===== config.mk =====
export PLATFORM = asap7
export DESIGN_NAME = wb_port_arbiter
export DESIGN_NICKNAME = d
export VERILOG_FILES = /design/src/rtl/wb_pkg.sv /design/src/rtl/wb_md_buffer.sv /design/src/rtl/wb_port_arbiter.sv
export SDC_FILE = /design/constraint.sdc
export NUM_CORES = 1
export LEC_CHECK = 0
export BUFFER_PORTS_ARGS = -buffer_cell BUFx2_ASAP7_75t_R
export CORE_MARGIN = 0.75
export CORE_UTILIZATION = 35
export CORNER = BC
export CTS_CLUSTER_DIAMETER = 10
export CTS_CLUSTER_SIZE = 28
export DETAILED_ROUTE_END_ITERATION = 8
export PLACE_DENSITY = 0.71
export SYNTH_ARGS = -nofsm -noshare
export SYNTH_HDL_FRONTEND = slang
export SYNTH_SLANG_ARGS = --single-unit

===== constraint.sdc =====
# times in ps, capacitances in fF
create_clock -name Clk -period 427 [get_ports Clk]
set_input_delay 42.7 -clock Clk [delete_from_list [all_inputs] [get_ports Clk]]
set_output_delay 42.7 -clock Clk [all_outputs]
set_load 3 [all_outputs]

===== src/rtl/wb_pkg.sv =====
// Shared definitions for the writeback write-port arbiter: FSM states,
// writeback source-select encodings and the hard-wired zero register.
package wb_pkg;

    typedef enum logic [1:0] {
        IDLE  = 2'd0,
        HELD  = 2'd1,
        DRAIN = 2'd2
    } wb_state_e;

    // {wb_sel_2, wb_sel_1}; 2'b11 is never produced
    localparam logic [1:0] SRC_ALU = 2'b00;
    localparam logic [1:0] SRC_MEM = 2'b01;
    localparam logic [1:0] SRC_MD  = 2'b10;

    localparam int ZERO_REG = 0;

    // Source code for an in-order pipeline write
    function automatic logic [1:0] pipe_src(input logic mem_to_reg);
        return mem_to_reg ? SRC_MEM : SRC_ALU;
    endfunction

endpackage


===== src/rtl/wb_md_buffer.sv =====
// One-entry holding register for a deferred mul/div result. Tracks how many
// consecutive cycles the entry has lost the write port to the pipeline.
module wb_md_buffer
    import wb_pkg::*;
#(
    parameter int DATA_W     = 32,
    parameter int ADDR_W     = 5,
    parameter int STARVE_MAX = 3
) (
    input  logic              clk_i,
    input  logic              rst_ni,
    input  logic              load_i,
    input  logic              clr_i,
    input  logic              inc_i,
    input  logic [ADDR_W-1:0] addr_i,
    input  logic [DATA_W-1:0] data_i,
    output logic [ADDR_W-1:0] addr_o,
    output logic [DATA_W-1:0] data_o,
    output logic              last_o
);

    localparam int AGE_W = $clog2(STARVE_MAX + 1);
    localparam logic [AGE_W-1:0] AGE_SAT = '1;

    logic              valid_q;
    logic [AGE_W-1:0]  age_q;
    logic [ADDR_W-1:0] addr_q;
    logic [DATA_W-1:0] data_q;

    // Occupancy flag and saturating starvation age; load restarts the age
    always_ff @(posedge clk_i or negedge rst_ni) begin
        if (!rst_ni) begin
            valid_q <= 1'b0;
            age_q   <= '0;
        end else if (load_i) begin
            valid_q <= 1'b1;
            age_q   <= '0;
        end else if (clr_i) begin
            valid_q <= 1'b0;
            age_q   <= '0;
        end else if (inc_i && (age_q != AGE_SAT)) begin
            age_q   <= age_q + 1'b1;
        end
    end

    // Payload only needs capturing; its content is meaningless while empty
    always_ff @(posedge clk_i) begin
        if (load_i) begin
            addr_q <= addr_i;
            data_q <= data_i;
        end
    end

    assign addr_o = addr_q;
    assign data_o = data_q;
    // One more lost cycle would reach the starvation limit
    assign last_o = valid_q && ((int'(age_q) + 1) == STARVE_MAX);

endmodule


===== src/rtl/wb_port_arbiter.sv =====
// Writeback write-port arbiter: shares the register-file write port between
// the in-order pipeline and the mul/div unit, parking a colliding mul/div
// result in a one-entry buffer and forcing a one-cycle drain stall if the
// pipeline keeps winning for STARVE_MAX cycles.
module wb_port_arbiter
    import wb_pkg::*;
#(
    parameter int DATA_W     = 32,
    parameter int ADDR_W     = 5,
    parameter int STARVE_MAX = 3
) (
    input  logic              Clk,
    input  logic              Reset_n,
    input  logic              pipe_wr_en,
    input  logic              pipe_mem_to_reg,
    input  logic [ADDR_W-1:0] pipe_wr_addr,
    input  logic [DATA_W-1:0] alu_data,
    input  logic [DATA_W-1:0] mem_data,
    input  logic              md_valid,
    input  logic [ADDR_W-1:0] md_wr_addr,
    input  logic [DATA_W-1:0] md_data,
    output logic              md_ready,
    output logic              rf_wr_en,
    output logic [ADDR_W-1:0] rf_wr_addr,
    output logic [DATA_W-1:0] rf_wr_data,
    output logic              wb_sel_1,
    output logic              wb_sel_2,
    output logic              pipe_stall,
    output logic              md_pending
);

    wb_state_e         state_q, state_d;

    logic              buf_load, buf_clr, buf_inc, buf_last;
    logic [ADDR_W-1:0] buf_addr;
    logic [DATA_W-1:0] buf_data;

    logic              wr_d;
    logic [ADDR_W-1:0] waddr_d;
    logic [DATA_W-1:0] wdata_d;
    logic [1:0]        wsel_d;

    logic              rf_wr_en_q;
    logic [ADDR_W-1:0] rf_wr_addr_q;
    logic [DATA_W-1:0] rf_wr_data_q;
    logic [1:0]        wsel_q;

    logic [DATA_W-1:0] pipe_data;

    assign pipe_data = pipe_mem_to_reg ? mem_data : alu_data;

    wb_md_buffer #(
        .DATA_W     (DATA_W),
        .ADDR_W     (ADDR_W),
        .STARVE_MAX (STARVE_MAX)
    ) u_md_buffer (
        .clk_i  (Clk),
        .rst_ni (Reset_n),
        .load_i (buf_load),
        .clr_i  (buf_clr),
        .inc_i  (buf_inc),
        .addr_i (md_wr_addr),
        .data_i (md_data),
        .addr_o (buf_addr),
        .data_o (buf_data),
        .last_o (buf_last)
    );

    // FSM state register
    always_ff @(posedge Clk or negedge Reset_n) begin
        if (!Reset_n) begin
            state_q <= IDLE;
        end else begin
            state_q <= state_d;
        end
    end

    // Next state, buffer control and the write the port performs this cycle
    always_comb begin
        state_d  = state_q;
        wr_d     = 1'b0;
        waddr_d  = '0;
        wdata_d  = '0;
        wsel_d   = SRC_ALU;
        buf_load = 1'b0;
        buf_clr  = 1'b0;
        buf_inc  = 1'b0;
        unique case (state_q)
            IDLE: begin
                if (pipe_wr_en) begin
                    wr_d    = 1'b1;
                    waddr_d = pipe_wr_addr;
                    wdata_d = pipe_data;
                    wsel_d  = pipe_src(pipe_mem_to_reg);
                    // Same destination: the pipeline result is younger, so md is dropped
                    if (md_valid && (md_wr_addr != pipe_wr_addr)) begin
                        buf_load = 1'b1;
                        state_d  = HELD;
                    end
                end else if (md_valid) begin
                    wr_d    = 1'b1;
                    waddr_d = md_wr_addr;
                    wdata_d = md_data;
                    wsel_d  = SRC_MD;
                end
            end
            HELD: begin
                if (!pipe_wr_en) begin
                    wr_d    = 1'b1;
                    waddr_d = buf_addr;
                    wdata_d = buf_data;
                    wsel_d  = SRC_MD;
                    buf_clr = 1'b1;
                    state_d = IDLE;
                end else begin
                    wr_d    = 1'b1;
                    waddr_d = pipe_wr_addr;
                    wdata_d = pipe_data;
                    wsel_d  = pipe_src(pipe_mem_to_reg);
                    if (pipe_wr_addr == buf_addr) begin
                        // Held result is overwritten by a younger one; never write it
                        buf_clr = 1'b1;
                        state_d = IDLE;
                    end else begin
                        buf_inc = 1'b1;
                        if (buf_last) begin
                            state_d = DRAIN;
                        end
                    end
                end
            end
            DRAIN: begin
                wr_d    = 1'b1;
                waddr_d = buf_addr;
                wdata_d = buf_data;
                wsel_d  = SRC_MD;
                buf_clr = 1'b1;
                state_d = IDLE;
            end
            default: begin
                state_d = IDLE;
            end
        endcase
    end

    // Moore handshake and status outputs
    always_comb begin
        md_ready   = (state_q == IDLE);
        md_pending = (state_q != IDLE);
        pipe_stall = (state_q == DRAIN);
    end

    // Registered write port; writes to the zero register are squashed
    always_ff @(posedge Clk or negedge Reset_n) begin
        if (!Reset_n) begin
            rf_wr_en_q   <= 1'b0;
            rf_wr_addr_q <= '0;
            rf_wr_data_q <= '0;
            wsel_q       <= SRC_ALU;
        end else begin
            rf_wr_en_q <= wr_d && (waddr_d != ADDR_W'(ZERO_REG));
            if (wr_d) begin
                rf_wr_addr_q <= waddr_d;
                rf_wr_data_q <= wdata_d;
                wsel_q       <= wsel_d;
            end
        end
    end

    assign rf_wr_en   = rf_wr_en_q;
    assign rf_wr_addr = rf_wr_addr_q;
    assign rf_wr_data = rf_wr_data_q;
    assign wb_sel_1   = wsel_q[0];
    assign wb_sel_2   = wsel_q[1];

endmodule

# Word level (Yosys, flattened, before mapping)

Index checks and enable logic that the tools add are counted.
W data, S select, Z words.

Eq/ne operators: 9
Multiplexer cells: 37
Reduce and logical (&&, ||, !) cells: 11
$add $sub $neg: 2

Operators with widths:

| cell                  | number |
|---|---|
| $mux W32              | 4 |
| $pmux W32 S3          | 1 |
| $eq A32 B3 Y1 const B | 1 |
| $mux W2               | 11 |
| $mux W5               | 3 |
| $pmux W5 S3           | 1 |
| $mux W1               | 13 |
| $pmux W2 S3           | 1 |
| $eq A5 B5 Y1          | 1 |
| $ne A5 B5 Y1          | 1 |
| $reduce_bool A5 Y1    | 1 |
| $logic_and A1 B1 Y1   | 4 |
| $ne A2 B2 Y1 const B  | 2 |
| $ne A4 B4 Y1 const B  | 1 |
| $pmux W1 S2           | 2 |
| $pmux W2 S2           | 1 |
| $reduce_bool A2 Y1    | 2 |
| $add A2 B1 Y3 const B | 1 |
| $reduce_and A3 Y1     | 1 |
| $reduce_bool A3 Y1    | 1 |
| $add A2 B1 Y2 const B | 1 |
| $eq A2 B1 Y1 const B  | 1 |
| $eq A2 B2 Y1 const B  | 1 |
| $logic_not A2 Y1      | 1 |
| 2 further kinds       | 2 |

Register bits after elaboration: 82
Bits of input ports: 111
Word-level logic and storage cells: 68
Output and inout bits: 43

# Longest topological paths before layout

Gate-level depths: netlist (run 1).

Depth after elaboration: 8
Gate-level depth with buffers: 9
Mapped depth without buffers: 6

# By module

A second synthesis (run 1) with hierarchy kept.

Cell total of the unflattened synthesis: 490
Area, all modules: 64.691 µm²

By module, submodules not included:

| module          | cells each | area each (µm²) | times used | sequential area each (µm²) |
|---|---|---|---|---|
| wb_port_arbiter | 318        | 42.544          | 1          | 15.921 |
| wb_md_buffer    | 172        | 22.147          | 1          | 11.926 |

# Worst setup path after synthesis (run 1)

OpenSTA, ideal clock, no wires.

Path type: flip-flop to flip-flop
Start: reg state_q[0]
End: reg rf_wr_data_q[0], in the netlist rf_wr_data[0]
Data required time: 411.8 ps
Clock period less this slack: 192.7 ps
Stages on the path, launching flop included: 10
Arrival: 177.5 ps
Path buffers: 3
Setup slack: 234.3 ps
Setup time: 15.2 ps
Cells stage by stage: DFFASRHQNx1 -> BUFx6f -> NAND2x2 -> INVx3 -> AND3x1 -> BUFx6f -> BUFx12f -> AOI22x1 -> OA211x2 -> AOI21x1

Elaborated cells on any way between the ends: 6
Those cells by class: eq/ne: 2; mux: 2; reduce/logical: 2

RTL lines:

| item                                        | line                   | source |
|---|---|---|
| from (decl)                                 | wb_port_arbiter.sv:32  | `wb_state_e state_q, state_d;` |
| from (signal assigned)                      | wb_port_arbiter.sv:74  | `state_q <= state_d;` |
| $logic_not A2 Y1 *                          | n/a                    |  |
| named net md_ready                          | wb_port_arbiter.sv:22  | `output logic md_ready,` |
| $pmux W32 S3 or $pmux W1 S2 (tied branches) | wb_port_arbiter.sv:88  | `unique case (state_q)` |
| to (signal assigned)                        | wb_port_arbiter.sv:164 | `rf_wr_data_q <= wdata_d;` |
| to (decl)                                   | wb_port_arbiter.sv:45  | `logic [DATA_W-1:0] rf_wr_data_q;` |

Mark *: on every way through the listed nets, which the timed path passes. The rest lies on a longest branch.
A chain may end at the register's enable or synchronous reset.

# Worst setup path in the final report (run 1)

Start: reg state_q[1]
End: reg rf_wr_data_q[1], in the netlist rf_wr_data[1]

Word-level cells in the longest chain between the ends: 3
Elaborated cells on any way between the ends: 6
Those cells by class: eq/ne: 2; mux: 2; reduce/logical: 2

Ends and longest elaborated chain:

| item                                         | line |
|---|---|
| $eq A2 B2 Y1 or $eq A2 B1 Y1 (tied branches) | wb_port_arbiter.sv:88 |
| $reduce_or A2 Y1 (no line)                   | n/a |
| $pmux W1 S2                                  | wb_port_arbiter.sv:88 |

Several ways; a longest one is shown, not always the timed one.

==> results of run 1 <==
==> power by group through the flow <==
stage | sequential, W | clock [W] | combinational (W)
floorplan | 0.000421 | 0 | 0.000258
global placement | 0.000428 | 0 | 0.000325
detailed placement | 0.000431 | 0 | 0.000329
CTS | 0.000422 | 0.000214 | 0.000330
global route | 0.000426 | 0.000222 | 0.000345
finish | 0.000422 | 0.000212 | 0.000330
==> per-stage QoR <==
stage          hold slack [ps]  cell area [um2]  util (%)  power, W
5_1_grt                   5.39             80.0      43.5  0.000993
3_5_place_dp              39.3             78.0      42.4  0.000760
6_report                  8.32             80.0      43.5  0.000964
4_1_cts                   6.61             80.0      43.5  0.000967
3_3_place_gp              39.2             78.0      42.4  0.000753
2_1_floorplan             25.8             66.9         -  0.000679
==> per-layer routing <==
metal  global-route usage [%]  wire [um]
M3                       16.6        751
M6                          0          0
M5                       3.75         88
M7                          0          0
M2                       17.5        538
M4                       2.80        159
==> layout by cell type, fill, tap and decap left out, types with 5 or more instances in the layout <==
master       synthesis  layout
OR3x1                7       7
BUFx4                0       9
INVx1               53      53
XOR2x2               5       5
OA211x2             33      33
AND3x1               5       5
AND2x2              34      34
DFFASRHQNx1         45      45
AO21x1              81      81
TIEHIx1              1      45
OA21x2               5       5
AOI22x1             32      32
XNOR2x2              5       5
BUFx3                0       5
DFFHQNx1            37      37
AOI21x1             34      34
BUFx2               24     155
NOR2x1              36      36
==> final cells by class <==
class	instances	area [um2]	area share (%)
clock buffers	16	2.00	2.50
well taps	100	2.92	3.65
inverters	55	2.45	3.06
repair buffers	158	11.6	14.5
flip-flops and latches	82	27.8	34.8
tie cells	45	1.97	2.46
multi-input cells	296	31.2	39.0
==> logic make-up after synthesis <==
kind of cell	count (synthesis)	synth area share (%)
simple gates	95	13.3
other cells	1	0.0673
buf+inv	89	9.11
xor+xnor	10	2.47
compound gates	191	32.2
flops	82	42.8
==> worst register-to-register path: stages (launching register included) <==
cell and delay (ps):
DFFASRHQNx1 85, INVx1 22, NAND2x1 25, INVx2 12, AO21x1 64, OA211x2 65, AOI21x1 10
==> state kept, by name, summed over array words and instances, names as in the netlist <==
register,flops
state_q,2
wsel_q,2
rf_wr_data,32
u_md_buffer.data_o,32
u_md_buffer.age_q,2
u_md_buffer.addr_o,5
u_md_buffer.valid_q,1
rf_wr_en,1
rf_wr_addr,5
==> how the worst max path moves through the flow <==
stage,startpoint,to,slack [ps],depth (start not counted)
after detailed placement,state_q[1],rf_wr_data[1],136,6
after global placement,state_q[1],rf_wr_data[27],144,6
after CTS,state_q[1],rf_wr_data[1],133,6
final,state_q[1],rf_wr_data[1],130,6
after floorplan,state_q[0],rf_wr_data[0],234,9
after global routing,state_q[1],rf_wr_data[28],119,6
==> out/metrics.csv, run 1 <==
metric;value;unit
synthesized flop and latch total;82;
DR vias/cell;6.85;
fin crit period;297;ps
Logic pwr share;34.2;%
sequential-to-total area share from yosys stat;42.8;%
cts hold-fix bufs;0;
Clock transition at path regs;18;ps
dpl hpwl;1130;um
Synth Area per Inst;0.139;um2
Critical Path Fanout Max;32;
post-CTS resize count;0;
hold path startpoint;md_data[17];
crit path DAT;330;ps
Hold Violations, Final;0;
count leader, synth;AO21x1;
FF-to-FF End;rf_wr_data[1];
Worst R2R Start;state_q[1];
Post-Syn Area;65.0;um2
FP Rows;50;
asr flop ratio synth;54.9;%
Max IR drop VDD;0.00241;V
cell count after synthesis;468;
Syn. warnings;1;
IO Port Bufs;153;
Worst EP required;460;ps
grt total ovfl;0;
CP max stage cell;DFFASRHQNx1;
Hold EP;u_md_buffer.data_o[17];
Rel. slew slack;27.0;%
Non-Filler Instances;752;
Post-synth top cells;AO21x1 (81), INVx1 (53), DFFASRHQNx1 (45);
outcome;finished clean;
CP Cell Sequence;INVx1 > NAND2x1 > INVx2 > AO21x1 > OA211x2 > AOI21x1;
Die Width;15.1;um
hold crit path type;in2reg;
worst reg-to-reg path cell count;6;
vias;5151;
Synth-to-Final Area Change;23.0;%
Die Y;15.1;um
Fin Setup TNS;0;ps
fill count;924;
Buf/Inv on CP;2;
# diodes;0;
Post-CTS Setup Bufs;0;
Int Pwr;0.000648;W
drc violations;0;
switching pwr;0.000316;W
worst slew pin tran;234;ps
first-pass GRT wire length;2400;um
Max-Cap Viols;0;
Synth area leader;DFFASRHQNx1;
CTS Sinks;82;
period utilization;69.5;%
total wire length;1540;um
WHS Path Cells;2;
unique cell type count in the Yosys netlist;31;
Max Freq;3370;MHz
critical path class;reg2reg;
Power Density;12100;nW/um2
proportion of layout cells with a drive suffix above 1;40.5;%
max incr delay on CP;85;ps
Pre-antenna DRT Iters;4;
CTS tree;built;
dominant synthesized flop cell;DFFASRHQNx1;
RSZ-0062 raised after global routing;false;
number of global-route vias before repair;4991;
Worst Skew;3.34;ps
DP Worst Slack;136;ps
Core Area;184;um2
GRT Util Overall;8.31;%
Final Max Slew Viols;0;
Leak;40.0;nW
Startpoint Class;flip-flop;
die area;229;um2
Initial Util;35.4;%
largest net degree at the start of global routing;68;
Initial DRC Count;112;
GP Congestion;0.572;
H-Tree Depth;3;
Reg power frac;43.8;%
clock latency on the worst-skew pair;48;ps
r2r setup slk;130;ps
Longest Clk Path Bufs;2;
Ports;154;
Routed WL per cell;2.04;um
synth top area cells;DFFASRHQNx1 (26%), DFFHQNx1 (17%), AO21x1 (11%), AOI22x1 (7.2%), AOI21x1 (6.1%);
dpl cells;736;
Root Buffer;BUFx4;
Yosys top cell area share;26.2;%
Clock power frac;22.0;%
Layout Nets;758;
sw frac;32.8;%
count of final setup violators;0;
crit end category;flip-flop;
final worst setup slack;130;ps
post-route ant nets;0;
delay-heaviest family, CP;compound AO/OA/AOI/OAI gates;
Num CTS Buffers;9;
No activity file was read; power rests on OpenSTA's default activity.
==> inputs of run 2 (changes only) <==
--- a/config.mk
+++ b/config.mk
@@ -12,7 +12,7 @@
 export CTS_CLUSTER_DIAMETER = 10
 export CTS_CLUSTER_SIZE = 28
 export DETAILED_ROUTE_END_ITERATION = 8
-export PLACE_DENSITY = 0.71
+export PLACE_DENSITY = 0.73
 export SYNTH_ARGS = -nofsm -noshare
 export SYNTH_HDL_FRONTEND = slang
 export SYNTH_SLANG_ARGS = --single-unit
==> constraint.sdc (replaced) <==
# times in ps, capacitances in fF
create_clock -name Clk -period 259 [get_ports Clk]
set_input_delay 25.9 -clock Clk [delete_from_list [all_inputs] [get_ports Clk]]
set_output_delay 25.9 -clock Clk [all_outputs]
set_load 3 [all_outputs]
==> run 2 against run 1 <==
- count of clock-buffer cells in the layout unchanged
- largest cell class unchanged
- routed wire length down 0.46%
- first-iteration DRC count rose by 21%
- global-route usage up 0.097 points
- worst setup slack lost 96 ps
- final area rose by 4.9%
- critical path depth rose by 2
- critical path type unchanged
==> out/metrics.csv, run 2 (synthesis results as in run 1) <==
metric;value;unit;change
Ports;154;;unchanged
Worst EP required;293;ps;was 460 ps
H-Tree Depth;3;;unchanged
crit path DAT;259;ps;was 330 ps
largest net degree at the start of global routing;46;;was 68
Routed WL per cell;1.91;um;was 2.04 um
most frequent cells in the layout;BUFx2 (192), AO21x1 (81), INVx1 (53);;was BUFx2 (155), AO21x1 (81), INVx1 (53)
commonest non-fill, non-tap cell in the layout;BUFx2;;unchanged
worst slew pin tran;153;ps;was 234 ps
Clock transition at path regs;19;ps;was 18 ps
Leak;42.9;nW;was 40.0 nW
M3 wire length;708;um;was 751 um
M4 wire length;155;um;was 159 um
CP endpoint;rf_wr_data[27];;was rf_wr_data[1]
Post-CTS Setup Bufs;0;;unchanged
DR vias/cell;6.44;;was 6.85
worst reg-to-reg path cell count;8;;was 6
CTS Sinks;82;;unchanged
Root Buffer;BUFx4;;unchanged
FF-to-FF End;rf_wr_data[27];;was rf_wr_data[1]
grt total ovfl;0;;unchanged
proportion of layout cells with a drive suffix above 1;44.5;%;was 40.5%
Initial DRC Count;135;;was 112
Die Y;15.1;um;unchanged
clock latency on the worst-skew pair;48;ps;about the same
CTS tree;built;;unchanged
FP Rows;50;;unchanged
M2 WL;595;um;was 538 um
Power Density;19100;nW/um2;was 12100 nW/um2
Max-Cap Viols;0;;unchanged
Num CTS Buffers;9;;unchanged
Rel. slew slack;52.2;%;was 27.0%
first-pass GRT wire length;2430;um;was 2400 um
post-route ant nets;0;;unchanged
number of global-route vias before repair;5153;;was 4991
Startpoint Class;flip-flop;;unchanged
FF/Latch Area;27.8;um2;unchanged
r2r setup slk;34;ps;was 130 ps
Final Max Slew Viols;0;;unchanged
# diodes;0;;unchanged
Initial Util;35.4;%;unchanged
period utilization;87.0;%;was 69.5%
dpl hpwl;1110;um;was 1130 um
drc violations;0;;unchanged
worst setup path start;state_q[1];;unchanged
Die Width;15.1;um;unchanged
area occupied by multi-input gates;31.2;um2;unchanged
die area;229;um2;unchanged
Placed Instance Area;79.2;um2;was 78.0 um2
Critical Path Fanout Max;20;;was 32
GP Congestion;0.557;;was 0.572
Worst Skew;3.31;ps;was 3.34 ps
RSZ-0062 raised after global routing;false;;unchanged
design area;83.9;um2;was 80.0 um2
Layout Nets;805;;was 758
GRT Util Overall;8.41;%;was 8.31%
most used cell, CP;BUFx3;;
vias;5145;;was 5151
count of final setup violators;0;;unchanged
Synth-to-Final Area Change;29.0;%;was 23.0%
critical path class;reg2reg;;unchanged
Hold Violations, Final;0;;unchanged
CP max stage cell;DFFASRHQNx1;;unchanged
total wire length;1530;um;was 1540 um
Fin Setup TNS;0;ps;unchanged
hold crit path type;in2reg;;unchanged
outcome;finished clean;;unchanged
Max Freq;4440;MHz;was 3370 MHz
max layer used;M5;;unchanged
CP Cell Sequence;BUFx3 > NAND2x2 > INVx3 > AND3x1 > BUFx3 > AOI22x1 > OA211x2 > AOI21x1;;was INVx1 > NAND2x1 > INVx2 > AO21x1 > OA211x2 > AOI21x1
max incr delay on CP;44;ps;was 85 ps
crit end category;flip-flop;;unchanged
Pre-antenna DRT Iters;4;;unchanged
fin crit period;225;ps;was 297 ps
IO Port Bufs;153;;unchanged
Longest Clk Path Bufs;2;;unchanged
Worst R2R Start;state_q[1];;unchanged
fill count;954;;was 924
Max IR drop VDD;0.00363;V;was 0.00241 V
Core Area;184;um2;unchanged
[run 2: worst max-delay path: cells and delay by family (launching register included)]
family,cells,cell delay [ps]
buffers and inverters,3,73
DFF,1,44
and+or+nand+nor,2,31
AOI/OAI and AO/OA,3,54
[run 2: area by class of cell]
| class | count | share of cell area [%] |
|---|---|---|
| Tap cell | 100 | 3.48 |
| Inverter | 55 | 2.92 |
| Sequential cell | 82 | 33.2 |
| Clock buffer | 16 | 2.38 |
| Timing Repair Buffer | 205 | 18.5 |
| Tie cell | 45 | 2.35 |
| Multi-Input combinational cell | 296 | 37.2 |
[run 2: metrics by stage]
step / hold WS [ps] / total power [W] / worst slack (ps) / util, % / std cells
after floorplan: 9.00 / 0.00112 / 66.3 / - / 512
after global placement: 39.2 / 0.00125 / 39.9 / 43.1 / 746
after detailed placement: 39.4 / 0.00126 / 38.6 / 43.1 / 746
after CTS: 1.06 / 0.00161 / 35.6 / 45.7 / 799
after global routing: 0.319 / 0.00166 / 23.7 / 45.7 / 799
final: 3.25 / 0.00160 / 33.8 / 45.7 / 799
[run 2: worst min-delay path by stage]
| stage | startpoint | endpoint | slack (ps) | depth (start not counted) |
|---|---|---|---|---|
| floorplan | Reset_n | rf_wr_addr[0] | 9 | 0 |
| detailed placement | rf_wr_data[17] | rf_wr_data[17] | 39 | 1 |
| finish | md_data[20] | u_md_buffer.data_o[20] | 3 | 3 |
| global placement | rf_wr_data[8] | rf_wr_data[8] | 39 | 1 |
| CTS | md_data[20] | u_md_buffer.data_o[20] | 1 | 3 |
| global route | md_data[20] | u_md_buffer.data_o[20] | 0.3 | 3 |
[run 2: report_power, final]
group / internal [W] / switching [W] / total (W)
clock network: 0.000189 / 0.000162 / 0.000351
registers: 0.000606 / 0.0000840 / 0.000690
logic: 0.000286 / 0.000277 / 0.000563
total: 0.00108 / 0.000524 / 0.00160
[run 2: routing by layer]
metal	vias up	global-route usage [%]
M7	-	0
M6	0	0
M5	0	3.26
M4	99	2.94
M3	320	16.2
M2	2706	18.8
M1	2020	-
[run 2: repair_timing]
| item | in CTS | in global routing |
|---|---|---|
| hold buffers | 37 | 0 |
| gates resized for setup | 0 | 0 |
| endpoints found under the hold margin | 37 | 0 |
==> inputs of run 3 (changes only) <==
--- a/config.mk
+++ b/config.mk
@@ -15,4 +15,6 @@
 export PLACE_DENSITY = 0.73
 export SYNTH_ARGS = -nofsm -noshare
 export SYNTH_HDL_FRONTEND = slang
+export SYNTH_HIERARCHICAL = 1
+export SYNTH_MINIMUM_KEEP_SIZE = 0
 export SYNTH_SLANG_ARGS = --single-unit
==> run 3 against run 2 <==
- register-to-register slack worse by 7 ps
- flip-flop and latch count unchanged
- worst setup slack worse by 7.3 ps
==> out/metrics.csv, run 3 <==
metric;value;unit;change
Routed WL per cell;1.84;um;was 1.91 um
FF/Latch Area;27.8;um2;unchanged
clock latency on the worst-skew pair;48;ps;about the same
DR vias/cell;6.38;;was 6.44
sw frac;30.9;%;was 32.6%
first-pass GRT wire length;2280;um;was 2430 um
Post-synth top cells;INVx1 (86), AND2x2 (73), AO21x1 (66);;was AO21x1 (81), INVx1 (53), DFFASRHQNx1 (45)
Num CTS Buffers;9;;unchanged
dominant synthesized flop cell;DFFASRHQNx1;;unchanged
Int Pwr;0.00109;W;was 0.00108 W
design area;82.9;um2;was 83.9 um2
worst slew pin tran;156;ps;was 153 ps
Synth area leader;DFFASRHQNx1;;unchanged
Max Freq;4300;MHz;was 4440 MHz
cell count after synthesis;490;;was 468
die area;228;um2;was 229 um2
Pre-antenna DRT Iters;4;;unchanged
CTS tree;built;;unchanged
worst setup path start;state_q[1];;unchanged
Initial DRC Count;121;;was 135
number of global-route vias before repair;4927;;was 5153
fill count;972;;was 954
Clock power frac;22.3;%;was 21.9%
Worst EP required;302;ps;was 293 ps
proportion of layout cells with a drive suffix above 1;52.8;%;was 44.5%
Initial Util;35.4;%;about the same
Non-Filler Instances;807;;was 799
IO Port Bufs;153;;unchanged
Fin Setup TNS;0;ps;unchanged
Power Density;19100;nW/um2;about the same
Reg power frac;42.0;%;was 43.0%
Leak;44.8;nW;was 42.9 nW
Yosys top cell area share;26.4;%;was 26.2%
crit path DAT;276;ps;was 259 ps
Final Max Slew Viols;0;;unchanged
period utilization;89.8;%;was 87.0%
CP endpoint;rf_wr_en;;was rf_wr_data[27]
Hold Violations, Final;0;;unchanged
outcome;finished clean;;unchanged
post-CTS resize count;0;;unchanged
grt total ovfl;0;;unchanged
Logic pwr share;35.7;%;was 35.1%
switching pwr;0.000487;W;was 0.000524 W
total wire length;1490;um;was 1530 um
worst reg-to-reg path cell count;6;;was 8
drc violations;0;;unchanged
dpl cells;763;;was 746
vias;5151;;was 5145
fin crit period;233;ps;was 225 ps
CTS Sinks;82;;unchanged
critical path class;reg2reg;;unchanged
Core Area;183;um2;was 184 um2
largest net degree at the start of global routing;46;;unchanged
Max IR drop VDD;0.00418;V;was 0.00363 V
GP Congestion;0.590;;was 0.557
r2r setup slk;26;ps;was 34 ps
Root Buffer;BUFx4;;unchanged
Synth-to-Final Area Change;28.1;%;was 29.0%
FP Rows;50;;unchanged
synth top area cells;DFFASRHQNx1 (26%), DFFHQNx1 (17%), AND2x2 (9.9%), AO222x2 (9.5%), AO21x1 (8.9%);;was DFFASRHQNx1 (26%), DFFHQNx1 (17%), AO21x1 (11%), AOI22x1 (7.2%), AOI21x1 (6.1%)
crit end category;flip-flop;;unchanged
synthesized flop and latch total;82;;unchanged
Post-Syn Area;64.7;um2;was 65.0 um2
# diodes;0;;unchanged
Startpoint Class;flip-flop;;unchanged
Ports;154;;unchanged
GRT Util Overall;7.92;%;was 8.41%
Clock transition at path regs;18;ps;was 19 ps
count leader, synth;INVx1;;was AO21x1
Die Width;15.1;um;about the same
asr flop ratio synth;54.9;%;unchanged
commonest non-fill, non-tap cell in the layout;BUFx2;;unchanged
RSZ-0062 raised after global routing;false;;unchanged
sequential-to-total area share from yosys stat;43.0;%;was 42.8%
most frequent cells in the layout;BUFx2 (184), INVx1 (86), AND2x2 (73);;was BUFx2 (192), AO21x1 (81), INVx1 (53)
Layout Nets;813;;was 805
area occupied by multi-input gates;29.8;um2;was 31.2 um2
hold crit path type;in2reg;;unchanged
Critical Path Fanout Max;12;;was 20
Max-Cap Viols;0;;unchanged
Rel. slew slack;51.2;%;was 52.2%
Die Y;15.1;um;about the same
count of final setup violators;0;;unchanged
Synth Area per Inst;0.132;um2;was 0.139 um2
Placed Instance Area;78.8;um2;was 79.2 um2
H-Tree Depth;3;;unchanged
dpl hpwl;1050;um;was 1110 um
Longest Clk Path Bufs;2;;unchanged
FF-to-FF End;rf_wr_en;;was rf_wr_data[27]
Syn. warnings;33;;was 1
post-route ant nets;0;;unchanged
Worst Skew;2.64;ps;was 3.31 ps
Worst R2R Start;state_q[1];;unchanged
unique cell type count in the Yosys netlist;27;;was 31
-- run 3: how the worst min path moves through the flow --
stage,to,slack [ps],depth (start not counted),startpoint
detailed placement,u_md_buffer/valid_q,38,1,u_md_buffer/valid_q
global route,u_md_buffer/addr_o[1],0.06,3,md_wr_addr[1]
global placement,u_md_buffer/valid_q,38,1,u_md_buffer/valid_q
CTS,u_md_buffer/data_o[4],0.2,3,md_data[4]
floorplan,rf_wr_addr[0],9,0,Reset_n
finish,u_md_buffer/data_o[9],3,3,md_data[9]
-- run 3: layout make-up --
type | instances | area share (%)
Tap cell | 100 | 3.52
Inverter | 87 | 4.64
Multi-Input combinational cell | 285 | 36.0
Sequential cell | 82 | 33.6
Clock buffer | 16 | 2.43
Tie cell | 45 | 2.38
Timing Repair Buffer | 192 | 17.4
-- run 3: timing repair --
action                                 CTS  global route
setup buffers                            0             0
endpoints found under the hold margin    6            22
hold buffers                             6            22
-- run 3: logic make-up (layout without fill, tap and decap cells) --
family | Yosys count | after routing | share of synthesized area (%)
xor+xnor | 10 | 10 | 2.48
simple gates | 122 | 122 | 16.7
other cells | 2 | 45 | 0.135
compound gates | 153 | 153 | 26.9
flops | 82 | 82 | 43.0
buf+inv | 121 | 295 | 10.7
-- run 3: power by group through the flow --
stage	Sequential (W)	Clock, W	Combinational (W)
after floorplan	0.000671	0	0.000427
after global placement	0.000677	0	0.000550
after detailed placement	0.000677	0	0.000553
after CTS	0.000664	0.000357	0.000557
after global routing	0.000669	0.000371	0.000589
final	0.000663	0.000353	0.000563
-- run 3: worst max-delay path, cell delays in order (launching register included) --
cell and delay (ps):
DFFASRHQNx1 67, NAND2x2 25, INVx4 7, AND3x1 35, AO32x1 38, OR4x1 27
OR4x1 27
-- run 3: stage by stage --
step,util (%),setup WS [ps],hold slack (ps),power (W)
after floorplan,-,57.3,9.00,0.00110
after global placement,43.1,34.0,38.2,0.00123
after detailed placement,43.1,32.1,38.4,0.00123
after CTS,44.4,28.0,0.161,0.00158
after global routing,45.3,20.9,0.0622,0.00163
final,45.3,26.5,3.32,0.00158
-- run 3: routing by layer --
| layer | up-vias | GRT usage, % | wire, um |
|---|---|---|---|
| M1 | 2015 | - | - |
| M2 | 2672 | 17.1 | 571 |
| M3 | 355 | 15.1 | 685 |
| M4 | 109 | 3.09 | 147 |
| M5 | 0 | 3.68 | 80 |
| M6 | 0 | 0 | 0 |
| M7 | - | 0 | 0 |
